==> src/rtl/music_pkg.sv <==
// Shared definitions for the buzzer playback path: duration codes, note codes,
// the note-to-half-period table used by the tone generator, and FSM encoding.
package music_pkg;

    localparam int unsigned TIMER_W     = 32;
    localparam int unsigned NOTE_CODE_W = 6;
    localparam int unsigned DUR_W       = 2;

    localparam logic [DUR_W-1:0] DUR_16  = 2'b00;
    localparam logic [DUR_W-1:0] DUR_8   = 2'b01;
    localparam logic [DUR_W-1:0] DUR_4   = 2'b10;
    localparam logic [DUR_W-1:0] DUR_END = 2'b11;

    localparam logic [NOTE_CODE_W-1:0] NOTE_REST    = 6'd0;
    localparam logic [NOTE_CODE_W-1:0] NOTE_DO_LOW  = 6'd1;
    localparam logic [NOTE_CODE_W-1:0] NOTE_RE_LOW  = 6'd2;
    localparam logic [NOTE_CODE_W-1:0] NOTE_MI_LOW  = 6'd3;
    localparam logic [NOTE_CODE_W-1:0] NOTE_FA_LOW  = 6'd4;
    localparam logic [NOTE_CODE_W-1:0] NOTE_SOL_LOW = 6'd5;
    localparam logic [NOTE_CODE_W-1:0] NOTE_LA_LOW  = 6'd6;
    localparam logic [NOTE_CODE_W-1:0] NOTE_SI_LOW  = 6'd7;
    localparam logic [NOTE_CODE_W-1:0] NOTE_DO      = 6'd8;
    localparam logic [NOTE_CODE_W-1:0] NOTE_RE      = 6'd9;
    localparam logic [NOTE_CODE_W-1:0] NOTE_MI      = 6'd10;
    localparam logic [NOTE_CODE_W-1:0] NOTE_FA      = 6'd11;
    localparam logic [NOTE_CODE_W-1:0] NOTE_SOL     = 6'd12;
    localparam logic [NOTE_CODE_W-1:0] NOTE_LA      = 6'd13;
    localparam logic [NOTE_CODE_W-1:0] NOTE_SI      = 6'd14;

    typedef enum logic [2:0] {
        ST_IDLE   = 3'd0,
        ST_FETCH  = 3'd1,
        ST_DECODE = 3'd2,
        ST_GAP    = 3'd3,
        ST_SOUND  = 3'd4
    } state_t;

    // Half-period in 100 MHz cycles (C4..B5); rest and unknown codes give 0.
    function automatic logic [TIMER_W-1:0] half_period(input logic [NOTE_CODE_W-1:0] code);
        case (code)
            NOTE_DO_LOW:  half_period = 32'd191113;
            NOTE_RE_LOW:  half_period = 32'd170264;
            NOTE_MI_LOW:  half_period = 32'd151685;
            NOTE_FA_LOW:  half_period = 32'd143172;
            NOTE_SOL_LOW: half_period = 32'd127551;
            NOTE_LA_LOW:  half_period = 32'd113636;
            NOTE_SI_LOW:  half_period = 32'd101239;
            NOTE_DO:      half_period = 32'd95557;
            NOTE_RE:      half_period = 32'd85132;
            NOTE_MI:      half_period = 32'd75843;
            NOTE_FA:      half_period = 32'd71586;
            NOTE_SOL:     half_period = 32'd63776;
            NOTE_LA:      half_period = 32'd56818;
            NOTE_SI:      half_period = 32'd50619;
            default:      half_period = 32'd0;
        endcase
    endfunction

    // Length multiplier in 16th steps; END maps to 1 and is never timed.
    function automatic logic [2:0] dur_mult(input logic [DUR_W-1:0] dur);
        case (dur)
            DUR_8:   dur_mult = 3'd2;
            DUR_4:   dur_mult = 3'd4;
            default: dur_mult = 3'd1;
        endcase
    endfunction

endpackage

==> src/rtl/note_timer.sv <==
// 32-bit down counter timing the gap and sound phases of a note.
module note_timer
    import music_pkg::*;
(
    input  logic               clk,
    input  logic               rst,
    input  logic               load,
    input  logic [TIMER_W-1:0] load_val,
    input  logic               en,
    output logic               expire
);

    logic [TIMER_W-1:0] count;

    always_ff @(posedge clk or posedge rst) begin
        if (rst) begin
            count <= '0;
        end else if (load) begin
            count <= load_val;
        end else if (en && (count != '0)) begin
            count <= count - TIMER_W'(1);
        end
    end

    assign expire = en && (count == '0);

endmodule

==> src/rtl/music_sequencer.sv <==
// Song playback controller: walks a song ROM and gates note codes to the tone
// generator with a silent lead-in gap before each sounding note.
module music_sequencer
    import music_pkg::*;
#(
    parameter int unsigned ADDR_W  = 8,
    parameter int unsigned NOTE_W  = 6,
    parameter int unsigned TICK_16 = 12_500_000,
    parameter int unsigned GAP_16  = 2_500_000
) (
    input  logic              clk,
    input  logic              rst,
    input  logic [2:0]        song_sel,
    input  logic              start,
    input  logic              pause,
    input  logic              loop_en,
    output logic [ADDR_W-1:0] rom_addr,
    input  logic [7:0]        rom_data,
    output logic [NOTE_W-1:0] note,
    output logic              note_valid,
    output logic              busy,
    output logic              done
);

    localparam int unsigned OFF_W = ADDR_W - 2;

    state_t              state, state_n;
    logic [ADDR_W-1:0]   addr_n;
    logic [NOTE_W-1:0]   note_n;
    logic [2:0]          mult, mult_n;
    logic [1:0]          song, song_n;
    logic                note_valid_n, busy_n, done_n;

    logic                sel_ok;
    logic [1:0]          sel_idx;
    logic [ADDR_W-1:0]   sel_base, song_base;
    logic                last_entry, at_end;
    logic [DUR_W-1:0]    dec_dur;
    logic [2:0]          dec_mult;
    logic                tmr_load, tmr_en, tmr_expire;
    logic [TIMER_W-1:0]  tmr_val;

    assign sel_ok     = (song_sel == 3'b001) || (song_sel == 3'b010) || (song_sel == 3'b100);
    assign sel_idx    = song_sel[2] ? 2'd2 : (song_sel[1] ? 2'd1 : 2'd0);
    assign sel_base   = {sel_idx, {OFF_W{1'b0}}};
    assign song_base  = {song, {OFF_W{1'b0}}};
    assign last_entry = &rom_addr[OFF_W-1:0];
    assign dec_dur    = rom_data[7:6];
    assign dec_mult   = dur_mult(dec_dur);

    note_timer u_timer (
        .clk      (clk),
        .rst      (rst),
        .load     (tmr_load),
        .load_val (tmr_val),
        .en       (tmr_en),
        .expire   (tmr_expire)
    );

    always_ff @(posedge clk or posedge rst) begin
        if (rst) begin
            state      <= ST_IDLE;
            rom_addr   <= '0;
            note       <= '0;
            mult       <= 3'd1;
            song       <= 2'd0;
            note_valid <= 1'b0;
            busy       <= 1'b0;
            done       <= 1'b0;
        end else begin
            state      <= state_n;
            rom_addr   <= addr_n;
            note       <= note_n;
            mult       <= mult_n;
            song       <= song_n;
            note_valid <= note_valid_n;
            busy       <= busy_n;
            done       <= done_n;
        end
    end

    always_comb begin
        state_n      = state;
        addr_n       = rom_addr;
        note_n       = note;
        mult_n       = mult;
        song_n       = song;
        note_valid_n = 1'b0;
        done_n       = 1'b0;
        at_end       = 1'b0;
        tmr_load     = 1'b0;
        tmr_val      = '0;
        tmr_en       = 1'b0;

        case (state)
            ST_IDLE: begin
                if (start && sel_ok) begin
                    addr_n  = sel_base;
                    song_n  = sel_idx;
                    state_n = ST_FETCH;
                end
            end
            ST_FETCH: state_n = ST_DECODE;
            ST_DECODE: begin
                note_n = NOTE_W'(rom_data[5:0]);
                mult_n = dec_mult;
                if (dec_dur == DUR_END) begin
                    at_end = 1'b1;
                end else begin
                    tmr_load = 1'b1;
                    tmr_val  = 32'(GAP_16) * 32'(dec_mult) - 32'd1;
                    state_n  = ST_GAP;
                end
            end
            ST_GAP: begin
                tmr_en = !pause;
                if (tmr_expire) begin
                    tmr_load     = 1'b1;
                    tmr_val      = 32'(TICK_16 - GAP_16) * 32'(mult) - 32'd1;
                    note_valid_n = (note != '0);
                    state_n      = ST_SOUND;
                end
            end
            ST_SOUND: begin
                tmr_en       = !pause;
                note_valid_n = (note != '0) && !pause;
                if (tmr_expire) begin
                    note_valid_n = 1'b0;
                    if (last_entry) begin
                        at_end = 1'b1;
                    end else begin
                        addr_n  = rom_addr + ADDR_W'(1);
                        state_n = ST_FETCH;
                    end
                end
            end
            default: state_n = ST_IDLE;
        endcase

        if (at_end) begin
            if (loop_en) begin
                addr_n  = song_base;
                state_n = ST_FETCH;
            end else begin
                done_n  = 1'b1;
                state_n = ST_IDLE;
            end
        end

        // Select/start overrides: bad select aborts, start restarts, a new song aborts.
        if (state != ST_IDLE) begin
            if (!sel_ok || (!start && (sel_idx != song))) begin
                state_n      = ST_IDLE;
                note_valid_n = 1'b0;
                done_n       = 1'b0;
            end else if (start) begin
                addr_n       = sel_base;
                song_n       = sel_idx;
                state_n      = ST_FETCH;
                note_valid_n = 1'b0;
                done_n       = 1'b0;
            end
        end

        busy_n = (state_n != ST_IDLE);
    end

endmodule
==> config.mk <==
export PLATFORM = ihp-sg13g2
export DESIGN_NAME = music_sequencer
export DESIGN_NICKNAME = d
export VERILOG_FILES = /design/src/rtl/music_pkg.sv /design/src/rtl/note_timer.sv /design/src/rtl/music_sequencer.sv
export SDC_FILE = /design/constraint.sdc
export NUM_CORES = 1
export LEC_CHECK = 0
export BUFFER_PORTS_ARGS = -buffer_cell sg13g2_buf_2
export CAP_MARGIN = 20
export CELL_PAD_IN_SITES_DETAIL_PLACEMENT = 0
export CELL_PAD_IN_SITES_GLOBAL_PLACEMENT = 2
export CORE_UTILIZATION = 30
export DETAILED_ROUTE_END_ITERATION = 10
export GPL_ROUTABILITY_DRIVEN = 0
export PLACE_DENSITY = 0.72
export SYNTH_ARGS = -nofsm -noshare
export SYNTH_HDL_FRONTEND = slang
export SYNTH_SLANG_ARGS = --single-unit
==> constraint.sdc <==
create_clock -name clk -period 2.6 [get_ports clk]
set_input_delay 0.39 -clock clk [delete_from_list [all_inputs] [get_ports clk]]
set_output_delay 0.39 -clock clk [all_outputs]
set_load 0.05 [all_outputs]
==> results.sh, run 1 <==
export IMPL_synth_compound_area_share_pct=15.27
export IMPL_combPwrFrac_pct=10.7
export IMPL_fin_area_mm2=0.007156
export IMPL_overflow=0
export IMPL_mostFrequentLayoutCells="57 x dfrbpq_1, 41 x o21ai_1, 38 x nand3_1, 34 x buf_2, 30 x nor2_1"
export IMPL_path_class="reg2reg"
export IMPL_reg2reg_to="u_timer.count[20]"
export IMPL_synth_top_area_share_pct=45.82
export IMPL_numCtsBuffers=17
export IMPL_route_metal4_wl_um=433
export IMPL_worst_pin_slew_ns=0.4380
export IMPL_sequentialPowerShare_pct=46.3
export IMPL_drt_pass1_iter_count=4
export IMPL_clock_power_share_pct=43.0
export IMPL_synth_mux_area_share_pct=4.198
export IMPL_ys_seq_area_share_pct=45.82
export IMPL_nets=457
export IMPL_netSwitchingFraction_pct=20.57
export IMPL_placed_cells_incl_taps=422
export IMPL_viasPerCell=6.713
export IMPL_p_int_mw=2.369
export IMPL_stdcell_count=446
export IMPL_dpl_instance_area_mm2=0.006369
export IMPL_clkLatencyLatePin_ns=0.30
export IMPL_hold_end="done"
export IMPL_status="finished, violations left"
export IMPL_hold_viol=0
export IMPL_leakage_nw=833.7
export IMPL_drc=0
export IMPL_cp_max_fo=8
export IMPL_clk_transition_reported_paths_ns=0.03
export IMPL_hold_depth=2
export IMPL_drt_wl_total_um=12940
export IMPL_wl_metal2_um=6666
export IMPL_n_antenna_cell=0
export IMPL_fillCellCount=1282
export IMPL_fin_tns_setup_ns=0
export IMPL_core_area_mm2=0.01987
export IMPL_violations="max-fanout violations"
export IMPL_hpwlAfterDp_um=10030
export IMPL_yosys_area_top_type="dfrbpq_1"
export IMPL_syn_nets=401
export IMPL_syn_to_final_growth_pct=17.42
export IMPL_drive_gt1_share_pct=14.80
export IMPL_metal3WireLength_um=5835
export IMPL_antenna_found_initial=0
export IMPL_critPathBufInv=2
export IMPL_drv_cap=0
export IMPL_postCtsSetupBuffers=0
export IMPL_period_needed_ns=1.942
export IMPL_crit_path_top_delay_cell="nor4_2"
export IMPL_grt_pass1_vias=3092
export IMPL_synth_area_mm2=0.006095
export IMPL_rsz0062_at_grt="false"
export IMPL_ys_warn_count=1
export IMPL_cts_tree="built"
export IMPL_cts_max_level=4
export IMPL_synthTopCellsByArea="dfrbpq_1 46%, o21ai_1 6.1%, nand3_1 5.7%"
export IMPL_worstReg2RegStart="u_timer.count[0]"
export IMPL_hold_start="loop_en"
export IMPL_grt_pass1_wl_um=20840
export IMPL_die_area_mm2=0.03152
export IMPL_fin_crit_sh_pct=74.68
export IMPL_final_common_cell="dfrbpq_1"
export IMPL_num_rows=37
export IMPL_total_power_mw=2.984
export IMPL_crit_arrival_ns=2.10
export IMPL_finalWorstSetupSlack_ns=0.6583
export IMPL_drt_iter0_markers=170
export IMPL_clock_skew_ns=0.01407
export IMPL_hold_slack_ns=0.2396
export IMPL_pre_cts_ws_ns=0.6975
export IMPL_synth_cell_types=37
export IMPL_syn_avg_cell_area_um2=15.83
export IMPL_cts_buffer_depth=2
export IMPL_finalMaxSlewViolations=0
export IMPL_r2r_slack_ns=0.66
export IMPL_grtUsageTotal_pct=5.910
export IMPL_cts_resized=0
export IMPL_synth_xor_xnor_area_share_pct=2.144
export IMPL_synth_comb_area_leader="simple AND/OR/NAND/NOR gates"
export IMPL_io_pins=33
export IMPL_worstPathRequired_ns=2.75
export IMPL_synth_simple_gate_area_share_pct=28.49
export IMPL_cts_sinks=57
export IMPL_min_path_type="in2reg"
export IMPL_start_util_pct=30.67
export IMPL_critical_path_top_delay_family="simple AND/OR/NAND/NOR gates"
export IMPL_io_buffers=32
export IMPL_timing_fmax_mhz=515.0
export IMPL_worstPathCellList="nor4_2 > and2_1 > and4_1 > and2_1 > buf_1 > buf_1 > a221oi_1 > a221oi_1 > o21ai_1"
export IMPL_taps=0
export IMPL_startpoint_type="register"
export IMPL_dr_total_vias=2994
export IMPL_setup_viol=0
export IMPL_grt_max_degree=17
export IMPL_wl_per_cell_um=29.00
export IMPL_synth_seq_cells=57
export IMPL_ir_drop_v=0.004442
export IMPL_netlist_instances=385
export IMPL_cts_root_buffer="buf_8"
export IMPL_die_height_um=177.5
export IMPL_fp_dieW_um=177.5
export IMPL_fin_util_pct=36.01
export IMPL_power_density_mw_per_mm2=417.0
export IMPL_relSlewSlack_pct=82.53
export IMPL_final_antenna_net_count=0
export IMPL_hold_buffers=0
export IMPL_slowest_delay_ns=0.26
export IMPL_endpoint_kind="register"
export IMPL_synth_flop_cell="dfrbpq_1"
export IMPL_ff2ff_path_depth=9
export IMPL_drv_fanout=1
export IMPL_p_sw_uw=613.9
-- how the worst max path moves through the flow --
stage / startpoint / end / slack, ns / depth (start not counted)
finish: u_timer.count[0] / u_timer.count[20] / 0.66 / 9
global route: u_timer.count[0] / u_timer.count[20] / 0.49 / 9
CTS: u_timer.count[0] / u_timer.count[20] / 0.68 / 9
detailed placement: u_timer.count[0] / u_timer.count[20] / 0.70 / 9
global placement: u_timer.count[0] / u_timer.count[20] / 0.74 / 9
floorplan: rst / busy / 1.00 / 1
-- sequential cells by signal, indices dropped and copies added, names as in the netlist --
name	cells
done	1
busy	1
song	2
rom_addr	8
state	3
note_valid	1
mult	3
u_timer.count	32
note	6
-- logic make-up after synthesis --
family,after synthesis
DFF,57
buffers and inverters,31
and+or+nand+nor,183
xor gates and xnor gates,9
muxes,14
AOI/OAI and AO/OA,91
-- power by group through the flow --
stage / combinational (mW) / clock, mW / sequential, mW
floorplan: 0.205 / 0 / 1.41
global placement: 0.324 / 0 / 1.39
detailed placement: 0.320 / 0 / 1.39
CTS: 0.323 / 1.30 / 1.38
global route: 0.362 / 1.34 / 1.39
finish: 0.320 / 1.28 / 1.38
-- final cells by class --
class / instances / area, um^2 / area share, %
clock buffers: 17 / 749.3 / 10.47
clock inverters: 7 / 38.10 / 0.5325
inverters: 18 / 97.98 / 1.369
multi-input cells: 297 / 3054 / 42.67
flip-flops and latches: 57 / 2792 / 39.02
repair buffers: 50 / 424.6 / 5.933
-- cell usage after synthesis (all sizes together), types with 5 or more instances --
cell type  number
nand2          26
nand3          38
inv            18
a221oi         11
and2           13
nand4           7
mux2           14
dfrbpq         57
xor2            5
a22oi           5
nor4           12
a21oi          24
o21ai          41
nor2b           7
buf            13
a21o           10
nor3           19
or2             5
nand2b         11
nor2           32
-- layer usage --
| layer | track usage [%] | part of all wire (%) |
|---|---|---|
| Metal2 | 14.52 | 52 |
| Metal3 | 9.616 | 45 |
| Metal4 | 0 | 3.3 |
| Metal5 | 0 | 0 |
Note: power is estimated with default switching activity, not from simulation.
==> inputs of run 2 (changes only) <==
--- a/config.mk
+++ b/config.mk
@@ -12,7 +12,7 @@
 export CORE_UTILIZATION = 30
 export DETAILED_ROUTE_END_ITERATION = 10
 export GPL_ROUTABILITY_DRIVEN = 0
-export PLACE_DENSITY = 0.72
+export PLACE_DENSITY = 0.75
 export SYNTH_ARGS = -nofsm -noshare
 export SYNTH_HDL_FRONTEND = slang
 export SYNTH_SLANG_ARGS = --single-unit
==> constraint.sdc (replaced) <==
create_clock -name clk -period 1.7 [get_ports clk]
set_input_delay 0.255 -clock clk [delete_from_list [all_inputs] [get_ports clk]]
set_output_delay 0.255 -clock clk [all_outputs]
set_load 0.05 [all_outputs]
==> run 2 against run 1 <==
The run still ends with max-fanout violations unresolved. Total power increased by 53%. Die area unchanged. Non-clock buffer count increased by 31. Worst setup slack got worse by 0.54 ns. Via count increased by 3.0%. Final area increased by 3.9%. Combinational power increased by 58%. Critical path type unchanged. Critical endpoint is now u_timer.count[6]. Largest cell class unchanged.
==> results.sh, run 2 (synthesis gave the netlist of run 1 again) <==
export IMPL_power_density_mw_per_mm2=614.7
export IMPL_nets=488
export IMPL_cts_tree="built"
export IMPL_regMostFlops="u_timer.count"
export IMPL_taps=0
export IMPL_dr_total_vias=3083
export IMPL_hold_viol=0
export IMPL_top_regs="u_timer.count (32), rom_addr (8), note (6)"
export IMPL_grtUsageTotal_pct=6.068
export IMPL_drt_wl_total_um=13110
export IMPL_drv_fanout=1
export IMPL_startpoint_type="register"
export IMPL_largest_reg_flops=32
export IMPL_timing_fmax_mhz=632.2
export IMPL_clkLatencyLatePin_ns=0.29
export IMPL_grt_pass1_vias=3295
export IMPL_drv_cap=0
export IMPL_overflow=0
export IMPL_grt_metal4_usage_pct=0
export IMPL_cts_root_buffer="buf_8"
export IMPL_final_antenna_net_count=0
export IMPL_endpoint_kind="register"
export IMPL_wl_per_cell_um=27.48
export IMPL_violations="max-fanout violations"
export IMPL_hold_slack_ns=0.1117
export IMPL_drt_iter0_markers=163
export IMPL_clk_transition_reported_paths_ns=0.03
export IMPL_die_height_um=177.5
export IMPL_antenna_found_initial=0
export IMPL_hold_depth=2
export IMPL_hold_buffers=0
export IMPL_die_area_mm2=0.03152
export IMPL_hold_start="loop_en"
export IMPL_grtUsagemetal2_pct=15.12
export IMPL_fin_crit_sh_pct=93.05
export IMPL_crit_arrival_ns=1.73
export IMPL_io_buffers=32
export IMPL_min_path_type="in2reg"
export IMPL_worstReg2RegStart="u_timer.count[23]"
export IMPL_r2r_slack_ns=0.12
export IMPL_relSlewSlack_pct=85.26
export IMPL_clock_skew_ns=0.005730
export IMPL_cts_buffer_depth=2
export IMPL_worst_pin_slew_ns=0.3696
export IMPL_leakage_nw=813.9
export IMPL_syn_to_final_growth_pct=21.94
export IMPL_setup_viol=0
export IMPL_period_needed_ns=1.582
export IMPL_grt_busiest_layer="Metal2"
export IMPL_total_power_mw=4.568
export IMPL_ff2ff_path_depth=7
export IMPL_cts_max_level=4
export IMPL_fillCellCount=1297
export IMPL_rsz0062_at_grt="false"
export IMPL_drt_pass1_iter_count=4
export IMPL_final_common_cell="dfrbpq_1"
export IMPL_hold_end="done"
export IMPL_reg2reg_to="u_timer.count[6]"
export IMPL_grt_pass1_wl_um=21510
export IMPL_cp_max_fo=8
export IMPL_drc=0
export IMPL_grt_max_degree=17
export IMPL_worstPathRequired_ns=1.85
export IMPL_finalMaxSlewViolations=0
export IMPL_n_antenna_cell=0
export IMPL_path_class="reg2reg"
export IMPL_multi_input_comb_area_mm2=0.003079
export IMPL_viasPerCell=6.463
export IMPL_core_area_mm2=0.01987
export IMPL_numCtsBuffers=17
export IMPL_fin_tns_setup_ns=0
export IMPL_num_rows=37
export IMPL_cts_sinks=57
export IMPL_io_pins=33
export IMPL_start_util_pct=30.67
export IMPL_hpwlAfterDp_um=10350
export IMPL_fp_dieW_um=177.5
export IMPL_use_metal3_pct=9.705
export IMPL_ff_latch_area_mm2=0.002792
export IMPL_status="finished, violations left"
export IMPL_mostFrequentLayoutCells="57 x dfrbpq_1, 41 x o21ai_1, 40 x buf_2, 39 x buf_1, 38 x nand3_1"
export IMPL_ir_drop_v=0.007734
export IMPL_stdcell_count=477
export IMPL_drive_gt1_share_pct=16.35
export IMPL_placed_cells_incl_taps=451
## run 2: cell types whose count changed in the layout (fill, tap and decap cells not counted), moves of 2 or more
| cell | before | now |
|---|---|---|
| nor4_2 | 5 | 7 |
| buf_1 | 16 | 39 |
| buf_4 | 0 | 2 |
| buf_2 | 34 | 40 |
| nor4_1 | 7 | 5 |
## run 2: final cells by class
cell class,count,share of cell area [%]
Clock buffer,17,10.08
Clock inverter,7,0.5127
Sequential cell,57,37.57
Timing Repair Buffer,81,9.082
Multi-Input combinational cell,297,41.43
Inverter,18,1.318
## run 2: what timing repair did
action / in CTS / in global routing
setup buffers: 0 / 2
resized for setup: 0 / 4
setup endpoints to repair: 0 / 17
## run 2: report_power, final
| group | internal, mW | switching (mW) |
|---|---|---|
| sequential | 2.01 | 0.0984 |
| combinational | 0.201 | 0.306 |
| clock | 1.42 | 0.531 |
| total | 3.63 | 0.936 |
## run 2: metrics by stage
stage                     instance area, um^2  utilization [%]  setup WS (ns)
after detailed placement                 6604            33.24        0.06818
final                                    7432            37.40         0.1181
after global placement                   6604            33.24        0.05730
after floorplan                          6095                -         0.2379
after global routing                     7432            37.40      0.0004978
after CTS                                7392            37.20        0.04228
## run 2: worst max-delay path, cell delays in order (launching register included)
cell      delay [ns]
dfrbpq_1        0.21
nor4_2          0.21
and3_2          0.22
nand4_1         0.19
buf_1           0.16
a21o_2          0.20
buf_4           0.12
a221oi_1        0.12
## run 2: worst max-delay path by stage
stage / slack (ns) / end / cells past startpoint / from
floorplan: 0.24 / busy / 1 / rst
global placement: 0.06 / u_timer.count[6] / 7 / u_timer.count[26]
detailed placement: 0.07 / u_timer.count[6] / 7 / u_timer.count[26]
CTS: 0.04 / u_timer.count[6] / 7 / u_timer.count[26]
global route: 0.0005 / u_timer.count[6] / 7 / u_timer.count[23]
finish: 0.12 / u_timer.count[6] / 7 / u_timer.count[23]
## run 2: routing by layer
| metal | vias to the layer above | wire length (um) |
|---|---|---|
| Metal1 | 1620 | - |
| Metal2 | 1441 | 7053 |
| Metal3 | 22 | 5911 |
| Metal4 | 0 | 143 |
| Metal5 | - | 0 |
